$ cat src/rtl/nibble_serial_add_ctrl_pkg.sv
// Shared types and constants for the nibble-serial adder sequencer.
package nibble_serial_add_ctrl_pkg;

  localparam int NIB_W = 4;

  // 2'd3 is unused; the FSM treats it as a fault and recovers to IDLE.
  typedef enum logic [1:0] {
    IDLE = 2'd0,
    RUN  = 2'd1,
    DONE = 2'd2
  } state_t;

  // Operand width must split evenly into whole nibbles.
  function automatic bit width_ok(input int w);
    return (w % NIB_W == 0) && (w >= NIB_W);
  endfunction

endpackage

$ cat src/rtl/nibble_serial_add_ctrl_if.sv
// Operand-in / sum-out handshake bundle for the nibble-serial adder.
interface nibble_serial_add_ctrl_if #(parameter int WIDTH = 16);
  logic             in_valid;
  logic             in_ready;
  logic [WIDTH-1:0] a;
  logic [WIDTH-1:0] b;
  logic             cin;
  logic             out_valid;
  logic             out_ready;
  logic [WIDTH:0]   sum;
  logic             busy;

  modport master (
    output in_valid, a, b, cin, out_ready,
    input  in_ready, out_valid, sum, busy
  );

  modport slave (
    input  in_valid, a, b, cin, out_ready,
    output in_ready, out_valid, sum, busy
  );
endinterface

$ cat src/rtl/nibble_serial_add_ctrl_adder4.sv
// Combinational 4-bit ripple-carry slice shared across all nibbles.
module nibble_adder4
  import nibble_serial_add_ctrl_pkg::*;
(
  input  logic [NIB_W-1:0] x,
  input  logic [NIB_W-1:0] y,
  input  logic             ci,
  output logic [NIB_W-1:0] s,
  output logic             co
);
  logic [NIB_W:0] c;

  assign c[0] = ci;

  for (genvar i = 0; i < NIB_W; i++) begin : g_fa
    assign s[i]   = x[i] ^ y[i] ^ c[i];
    assign c[i+1] = (x[i] & y[i]) | (x[i] & c[i]) | (y[i] & c[i]);
  end

  assign co = c[NIB_W];
endmodule

$ cat src/rtl/nibble_serial_add_ctrl.sv
// Wide adder built from one 4-bit slice reused over WIDTH/4 cycles,
// LS nibble first, carry held in a register between nibbles.
module nibble_serial_add_ctrl
  import nibble_serial_add_ctrl_pkg::*;
#(
  parameter int WIDTH = 16
) (
  input  logic                    clk,
  input  logic                    rst_n,
  nibble_serial_add_ctrl_if.slave bus
);
  localparam int NIBBLES = WIDTH / NIB_W;
  localparam int CNT_W   = (NIBBLES > 1) ? $clog2(NIBBLES) : 1;
  localparam logic [CNT_W-1:0] LAST = CNT_W'(NIBBLES - 1);

  if (!width_ok(WIDTH)) begin : g_bad_width
    $error("nibble_serial_add_ctrl: WIDTH must be a positive multiple of 4");
  end

  state_t           state, state_nxt;
  logic [CNT_W-1:0] nib_cnt;
  logic             carry;
  logic [WIDTH-1:0] a_sh, b_sh;
  logic [WIDTH:0]   sum_r;
  logic [NIB_W-1:0] s4;
  logic             co;
  logic             last;

  assign last = (nib_cnt == LAST);

  nibble_adder4 u_slice (
    .x  (a_sh[NIB_W-1:0]),
    .y  (b_sh[NIB_W-1:0]),
    .ci (carry),
    .s  (s4),
    .co (co)
  );

  // All handshake outputs decode registered state only, so there is no
  // combinational path from in_valid or out_ready.
  assign bus.in_ready  = (state == IDLE);
  assign bus.out_valid = (state == DONE);
  assign bus.busy      = (state == RUN) || (state == DONE);
  assign bus.sum       = sum_r;

  // State register.
  always_ff @(posedge clk or negedge rst_n) begin
    if (!rst_n) state <= IDLE;
    else        state <= state_nxt;
  end

  // Next-state decode; the unused encoding falls back to IDLE.
  always_comb begin
    state_nxt = state;
    case (state)
      IDLE:    if (bus.in_valid)  state_nxt = RUN;
      RUN:     if (last)          state_nxt = DONE;
      DONE:    if (bus.out_ready) state_nxt = IDLE;
      default:                    state_nxt = IDLE;
    endcase
  end

  // Datapath: capture operands on accept, then one nibble per RUN cycle.
  always_ff @(posedge clk or negedge rst_n) begin
    if (!rst_n) begin
      nib_cnt <= '0;
      carry   <= 1'b0;
      a_sh    <= '0;
      b_sh    <= '0;
      sum_r   <= '0;
    end else begin
      case (state)
        IDLE: if (bus.in_valid) begin
          a_sh    <= bus.a;
          b_sh    <= bus.b;
          carry   <= bus.cin;
          sum_r   <= '0;
          nib_cnt <= '0;
        end
        RUN: begin
          for (int i = 0; i < NIBBLES; i++)
            if (nib_cnt == CNT_W'(i)) sum_r[i*NIB_W +: NIB_W] <= s4;
          carry <= co;
          a_sh  <= a_sh >> NIB_W;
          b_sh  <= b_sh >> NIB_W;
          if (last) sum_r[WIDTH] <= co;
          else      nib_cnt      <= nib_cnt + 1'b1;
        end
        default: ;
      endcase
    end
  end
endmodule

$ cat src/flat_wrapper.sv
// flat-port wrapper written by rule: the top's interface ports become plain ports
module nibble_serial_add_ctrl_flat import nibble_serial_add_ctrl_pkg::*;
#(
  parameter int WIDTH = 16
)
  (clk, rst_n, bus_in_valid, bus_a, bus_b, bus_cin, bus_out_ready, bus_in_ready, bus_out_valid, bus_sum, bus_busy);
  nibble_serial_add_ctrl_if #(.WIDTH(WIDTH)) bus_i ();
  input  logic clk;
  input  logic rst_n;
  input wire logic [$bits(bus_i.in_valid)-1:0] bus_in_valid;
  input wire logic [$bits(bus_i.a)-1:0] bus_a;
  input wire logic [$bits(bus_i.b)-1:0] bus_b;
  input wire logic [$bits(bus_i.cin)-1:0] bus_cin;
  input wire logic [$bits(bus_i.out_ready)-1:0] bus_out_ready;
  output wire logic [$bits(bus_i.in_ready)-1:0] bus_in_ready;
  output wire logic [$bits(bus_i.out_valid)-1:0] bus_out_valid;
  output wire logic [$bits(bus_i.sum)-1:0] bus_sum;
  output wire logic [$bits(bus_i.busy)-1:0] bus_busy;
  assign bus_i.in_valid = bus_in_valid;
  assign bus_i.a = bus_a;
  assign bus_i.b = bus_b;
  assign bus_i.cin = bus_cin;
  assign bus_i.out_ready = bus_out_ready;
  assign bus_in_ready = bus_i.in_ready;
  assign bus_out_valid = bus_i.out_valid;
  assign bus_sum = bus_i.sum;
  assign bus_busy = bus_i.busy;
  nibble_serial_add_ctrl #(.WIDTH(WIDTH)) u_core (.clk(clk), .rst_n(rst_n), .bus(bus_i));
endmodule
$ cat config.mk
export PLATFORM = ihp-sg13g2
export DESIGN_NAME = nibble_serial_add_ctrl_flat
export DESIGN_NICKNAME = d
export VERILOG_FILES = /design/src/rtl/nibble_serial_add_ctrl_pkg.sv /design/src/rtl/nibble_serial_add_ctrl_if.sv /design/src/rtl/nibble_serial_add_ctrl_adder4.sv /design/src/rtl/nibble_serial_add_ctrl.sv /design/src/flat_wrapper.sv
export SDC_FILE = /design/constraint.sdc
export NUM_CORES = 1
export LEC_CHECK = 0
export BUFFER_PORTS_ARGS = -buffer_cell sg13g2_buf_2
export CAP_MARGIN = 20
export CORE_MARGIN = 22
export CORE_UTILIZATION = 55
export DETAILED_ROUTE_END_ITERATION = 8
export PLACE_DENSITY = 0.87
export SLEW_MARGIN = 20
export SYNTH_ARGS = -nofsm -noshare
export SYNTH_HDL_FRONTEND = slang
export SYNTH_SLANG_ARGS = --single-unit
$ cat constraint.sdc
create_clock -name clk -period 2 [get_ports clk]
set_clock_uncertainty 0.15 [all_clocks]
set_input_delay 0 -clock clk [delete_from_list [all_inputs] [get_ports clk]]
set_output_delay 0 -clock clk [all_outputs]
set_load 0.05 [all_outputs]
==> results by group, run 1 <==
Drt
  – Final WL: 10390 microns
  – Iteration-0 DRC Markers: 192
  – Via count: 2166
  – DRT Pass-1 Iters: 4
  – Via density: 6.333
  – Metal4 wire length: 693 microns
  – Metal2 wire length: 5970 microns
  – Metal3 WL: 3693 microns
  – WL/cell: 30.38 microns
  – Antenna Nets Post-Route: 0
  – Drt drc: 0

Global routing
  – Initial antenna violation count: 0
  – Largest net degree at the start of global routing: 9
  – GR Util All Layers: 8.002%
  – Total gr overflow: 0
  – Global-route wire length before repair: 15410 microns
  – Number of global-route vias before repair: 2115

CTS
  – Hold_buf cts: 36
  – Post-CTS setup buffer count: 0
  – CTS tree: done
  – Post-CTS resize count: 0
  – CTS root buffer: buf_4
  – CTS buffer count: 9
  – CTS sink cnt: 54
  – CTS Buffer Depth: 2
  – CTS clock-pin slew for the worst setup and hold paths: 50 ps
  – Insertion delay to the later sink of the worst-skew pair: 230 ps
  – Htree depth: 3

Cells and area
  – # diodes: 0
  – Filler cells: 326
  – Final design utilization: 71.75%
  – Layout cell share with drive strength beyond 1: 20.18%
  – Area Growth Syn to Fin: 28.62%
  – Nets: 379

STA
  – Fin. Hold Viols: 0
  – Final worst-path cycle share: 74.98%
  – Final setup TNS: 0 ps
  – RSZ-0062 raised after global routing: no
  – Slew HR: 87.40%
  – Actual slew at the worst max-slew pin: 316.0 ps
  – Max-fanout violation count: 0
  – Fmax: 0.6668 GHz
  – Fin crit period: 1500 ps
  – Final setup vio count: 0
  – Final Max Slew Viols: 0

Yosys
  – Avg Inst Size Synth: 20.24 sq um
  – Synth cell count leaders: 54 x dfrbpq_1, 47 x mux2_1, 18 x nand2_1, 18 x o21ai_1, 14 x inv_1
  – Gate Count Post-Synth: 228
  – Netlist Area Pre-Place: 4616 sq um
  – Area leader, netlist: dfrbpq_1
  – Syn_nets: 265
  – Count leader, synth: dfrbpq_1
  – Synth area leaders: dfrbpq_1 57%, mux2_1 18%, o21ai_1 3.5%, nand2_1 2.8%, and2_1 2.6%
  – Sequential area share after synthesis: 57.32%
  – Flops & latches, synth: 54
  – Top-area cell type share of the netlist area: 57.32%
  – Warnings, synthesis: 1
  – Synth Flop Type: dfrbpq_1
  – Synth cell types: 22

Worst hold path
  – Hold crit path type: in2reg
  – Hold depth: 3

Pwr
  – Gate power share: 42.0%
  – Switch share: 31.58%
  – Max VDD drop: 0.005449 V
  – Total internal power: 3.237 mW
  – Clock Power Share: 8.3%
  – Power per cell area: 797.0 nW/um^2
  – Final Total Pwr: 4.732 mW
  – Leakage: 199.3 nW
  – Seq pwr share: 49.7%
  – Psw: 1.494 mW

Floorplanning
  – Die footprint: 18390 sq um
  – Die Wd: 135.6 microns
  – # rows: 24
  – Tap Cells: 0
  – Initial Utilization: 55.79%
  – # IOs: 57
  – Die Y: 135.6 microns
  – Core area: 8274 sq um

Outcome
  – Status: finished, final reports clean

Setup path
  – Slowest CP cell: nor2b_1
  – Worst Setup Path Type: reg2reg
  – Crit. End Element: flip-flop
  – Worst-path fanout max: 7
  – CP startpoint kind: flip-flop
  – Crit-path cells: nor2b_1, nand2_1, o21ai_1, mux2_1
  – CP required: 1960 ps
  – Crit path arrival time: 1460 ps
  – CP peak stage delay: 300 ps
  – Worst r2r path cells: 4

Place
  – HPWL Detailed: 6854 microns
  – Gp weighted congestion: 0.5349
  – Number of buffers added on ports: 56

Flow run
  – Max-Cap Viols: 0
==> kinds of logic (layout without fill, tap and decap cells) <==
family	count (synthesis)	in the layout	share of synthesized area [%]
flops	54	54	57.32
simple gates	54	54	9.788
mux	47	47	18.48
compound gates	43	43	9.271
buf+inv	24	138	3.263
xor+xnor	6	6	1.887
==> metal layers <==
| metal | vias to the layer above | share of wire (%) | global-route usage (%) |
|---|---|---|---|
| Metal5 | - | 0.32 | 0 |
| Metal4 | 4 | 6.7 | 0.3439 |
| Metal3 | 107 | 36 | 9.911 |
| Metal2 | 993 | 57 | 23.68 |
| Metal1 | 1062 | - | - |
==> metrics by stage <==
stage          hold WS (ps)  setup WS (ps)  instances  area, sq um
6_report              132.5          500.3        342         5937
5_1_grt               131.8          427.0        342         5937
4_1_cts               126.8          562.8        342         5937
3_5_place_dp          7.776          566.8        295         5207
3_3_place_gp        -0.9169          640.8        295         5207
2_1_floorplan        -68.16          583.3        228         4616
==> placed cells by master (no fill, tap or decap), drive strengths merged <==
cell type	n
inv	16
a22oi	8
or2	2
and2	13
nor3	4
a221oi	3
a21oi	12
o21ai	18
mux2	47
nand2	18
a21o	2
xor2	2
xnor2	4
nor2	8
nor2b	1
dfrbpq	54
nand3	3
nand2b	3
or3	2
buf	86
dlygate4sd3	36
==> cell type report <==
| cell class | count | area [sq um] | area share (%) |
|---|---|---|---|
| clock buffer | 9 | 130.6 | 2.200 |
| sequential | 54 | 2645 | 44.56 |
| inverter | 14 | 76.20 | 1.284 |
| timing repair buffer | 113 | 1254 | 21.12 |
| multi-input combinational | 150 | 1820 | 30.65 |
| clock inverter | 2 | 10.89 | 0.1834 |
==> worst paths after layout <==
kind / from / to / slack (ps)
worst max-delay path: u_core.state[0] / u_core.bus.sum[10] / 500
worst min-delay path: bus_out_ready / u_core.state[1] / 130
worst max register to register: u_core.state[0] / u_core.bus.sum[10] / 500
worst min register to register: u_core.a_sh[10] / u_core.a_sh[10] / 140
max in group asynchronous: rst_n / u_core.bus.sum[15] / 930
min in group asynchronous: rst_n / u_core.b_sh[6] / 220
==> power groups by stage <==
stage	Combinational [mW]	Clock, mW	Sequential (mW)
floorplan	1.28	0	2.50
global placement	1.83	0	2.34
detailed placement	1.89	0	2.37
CTS	1.95	0.393	2.35
global route	2.12	0.432	2.38
finish	1.99	0.393	2.35
==> worst max-delay path, delay by kind of cell, from the launching register on <==
kind | cells | cell delay, ps
mux | 1 | 230
flops | 1 | 230
simple gates | 2 | 480
compound gates | 1 | 300
==> flip-flops by register name, summed over array words and instances (netlist names) <==
| register | flops |
|---|---|
| u_core.carry | 1 |
| u_core.nib_cnt | 2 |
| u_core.b_sh | 16 |
| u_core.a_sh | 16 |
| u_core.bus.sum | 17 |
| u_core.state | 2 |
No activity file was read; power rests on OpenSTA's default activity.
==> run 2: changes to the inputs <==
--- a/config.mk
+++ b/config.mk
@@ -5,12 +5,13 @@
 export SDC_FILE = /design/constraint.sdc
 export NUM_CORES = 1
 export LEC_CHECK = 0
+export ABC_AREA = 1
 export BUFFER_PORTS_ARGS = -buffer_cell sg13g2_buf_2
 export CAP_MARGIN = 20
 export CORE_MARGIN = 22
-export CORE_UTILIZATION = 55
+export CORE_UTILIZATION = 49
 export DETAILED_ROUTE_END_ITERATION = 8
-export PLACE_DENSITY = 0.87
+export PLACE_DENSITY = 0.82
 export SLEW_MARGIN = 20
 export SYNTH_ARGS = -nofsm -noshare
 export SYNTH_HDL_FRONTEND = slang
==> constraint.sdc (replaced) <==
create_clock -name clk -period 1.3 [get_ports clk]
set_clock_uncertainty 0.15 [all_clocks]
set_input_delay 0 -clock clk [delete_from_list [all_inputs] [get_ports clk]]
set_output_delay 0 -clock clk [all_outputs]
set_load 0.05 [all_outputs]
==> results by group, run 2 <==
Cells and area
  – # diodes: 0
  – Largest register FFs: 17
  – Layout cell share with drive strength beyond 1: 22.97%
  – Area Growth Syn to Fin: 32.22%
  – Nets: 455
  – Final design utilization: 66.56%
  – Most common cell after layout, fill and taps aside: buf_2
  – Most frequent cells in the layout: 64 x buf_2, 51 x dfrbpq_1, 45 x nand2_1

Floorplanning
  – Initial Utilization: 50.34%
  – # IOs: 57
  – Tap Cells: 0
  – Die Y: 140.5 microns
  – Die footprint: 19750 sq um
  – Core area: 9072 sq um
  – Die Wd: 140.5 microns
  – # rows: 25

STA
  – Final worst-path cycle share: 100.1%
  – Slew HR: 89.87%
  – Hold_ws: 149.4 ps
  – Actual slew at the worst max-slew pin: 254.1 ps
  – Fin crit period: 1301 ps
  – Max-fanout violation count: 0
  – Final Max Slew Viols: 0
  – Fmax: 0.7686 GHz
  – Fin. Hold Viols: 0
  – Setup slack after layout: -1.034 ps
  – Final setup vio count: 1
  – RSZ-0062 raised after global routing: yes

Global routing
  – Initial antenna violation count: 0
  – Largest net degree at the start of global routing: 9
  – Metal2 GRT Util: 19.43%
  – Most Crowded Layer GR: Metal2
  – Global-route wire length before repair: 15720 microns
  – Metal3 Usage GRT: 10.17%
  – Total gr overflow: 0
  – Global routing usage on Metal4: 0%
  – GR Util All Layers: 7.103%
  – Number of global-route vias before repair: 2421

Setup path
  – Worst Setup Path Type: reg2reg
  – Capturing point of the worst reg2reg path: u_core.carry
  – Worst r2r path cells: 10
  – Worst-path fanout max: 3
  – CP startpoint kind: flip-flop
  – Reg2reg setup slack: -1 ps
  – R2r startpoint: u_core.carry
  – CP required: 1250 ps
  – Crit. End Element: flip-flop
  – Crit path arrival time: 1250 ps

Worst hold path
  – Hold endpoint: u_core.b_sh[1]
  – Hold crit path type: reg2reg
  – Hold depth: 2
  – Worst hold path startpoint: u_core.b_sh[5]

CTS
  – CTS Buffer Depth: 2
  – CTS root buffer: buf_4
  – CTS sink cnt: 54
  – Insertion delay to the later sink of the worst-skew pair: 230 ps
  – Htree depth: 3
  – CTS buffer count: 9
  – CTS tree: done
  – CTS clock-pin slew for the worst setup and hold paths: 50 ps

Flow run
  – Max-Cap Viols: 0

Yosys
  – Warnings, synthesis: 1
  – Count leader, synth: dfrbpq_1
  – Avg Inst Size Synth: 15.97 sq um
  – Flops & latches, synth: 54
  – Area leader, netlist: dfrbpq_1
  – Synth cell types: 19
  – Top-area cell type share of the netlist area: 57.94%
  – Synth cell count leaders: 54 x dfrbpq_1, 46 x nand2_1, 42 x a21oi_1
  – Synth Flop Type: dfrbpq_1
  – Gate Count Post-Synth: 286
  – Netlist Area Pre-Place: 4567 sq um
  – Sequential area share after synthesis: 57.94%
  – Syn_nets: 323
  – Synth area leaders: dfrbpq_1 58%, a21oi_1 8.3%, nand2_1 7.3%, a22oi_1 5.9%, inv_1 4.6%

Drt
  – DRT Pass-1 Iters: 4
  – Iteration-0 DRC Markers: 131
  – Via density: 5.730
  – Antenna Nets Post-Route: 0
  – Via count: 2395
  – Drt drc: 0
  – Final WL: 10030 microns
  – WL/cell: 24.00 microns

Pwr
  – Leakage: 230.9 nW
  – Max VDD drop: 0.01001 V
  – Power per cell area: 1178 nW/um^2

Outcome
  – Failing checks: setup timing
  – Status: complete, but fails checks

Place
  – Pre-CTS setup slack: 20.76 ps
  – HPWL Detailed: 7309 microns
  – Gp weighted congestion: 0.5160
  – Number of buffers added on ports: 56
[run 2: changes by cell type after synthesis, moves of 13 or more]
cell	delta
a21oi_1	+30
nand2_1	+28
mux2_1	-47
inv_1	+25
a22oi_1	+17
and2_1	-13
[run 2: cell families after synthesis]
logic type / after synthesis / synth area share (%)
flip-flops: 54 / 57.94
AO/OA/AOI/OAI: 85 / 17.94
AND/OR/NAND/NOR: 90 / 15.97
buffers and inverters: 57 / 8.146
[run 2: worst max path at each step]
| stage | from | cells after the start | to | slack [ps] |
|---|---|---|---|---|
| final | u_core.carry | 10 | u_core.carry | -1 |
| after global routing | u_core.carry | 10 | u_core.bus.sum[11] | -130 |
| after CTS | u_core.state[0] | 7 | bus_busy | 3 |
| after detailed placement | u_core.carry | 10 | u_core.carry | 20 |
| after global placement | u_core.state[0] | 9 | u_core.bus.sum[16] | 70 |
| after floorplan | u_core.state[0] | 7 | u_core.bus.sum[11] | 60 |
[run 2: critical path, stage by stage (launching register included)]
cell and delay (ps):
dfrbpq_2 200, nand2_2 60, nand2_2 40, nand3_1 90
nand2_1 70, nand3_1 110, nand2_2 70, nand3_1 110
nand2_1 60, nand3_1 120, a22oi_1 100
[run 2: per-layer routing]
| layer | vias up | wire length (microns) |
|---|---|---|
| Metal1 | 1251 | - |
| Metal2 | 1106 | 5808 |
| Metal3 | 38 | 4079 |
| Metal4 | 0 | 145 |
| Metal5 | - | 0 |
[run 2: power by group]
group	internal (mW)	switching [mW]	total (mW)
registers	3.39	0.277	3.67
clock network	0.260	0.350	0.611
logic	0.960	1.87	2.83
total	4.61	2.50	7.11
[run 2: final cells by class]
| class | instances | area [sq um] |
|---|---|---|
| Clock inverter | 2 | 10.89 |
| Multi-Input combinational cell | 175 | 1562 |
| Fill cell | 450 | 3034 |
| Sequential cell | 54 | 2651 |
| Timing Repair Buffer | 134 | 1432 |
| Inverter | 44 | 252.2 |
| Clock buffer | 9 | 130.6 |
[run 2: stage by stage]
| step | instances | total power, mW | instance area, sq um | setup TNS (ps) |
|---|---|---|---|---|
| 2_1_floorplan | 286 | 5.522 | 4570 | 0 |
| 4_1_cts | 414 | 7.055 | 5989 | 0 |
| 5_1_grt | 418 | 7.519 | 6038 | -838.0 |
| 3_3_place_gp | 365 | 6.225 | 5233 | 0 |
| 6_report | 418 | 7.112 | 6038 | -1.034 |
| 3_5_place_dp | 365 | 6.346 | 5233 | 0 |
[run 2: what timing repair did]
| action | 4_1_cts | 5_1_grt |
|---|---|---|
| setup buffers | 1 | 4 |
| gates resized for setup | 2 | 6 |
| setup endpoints to repair | 1 | 24 |
| pin swaps | 0 | 3 |
| gates cloned | 0 | 0 |
| hold endpoints to repair | 39 | 0 |
| hold buffers | 37 | 0 |
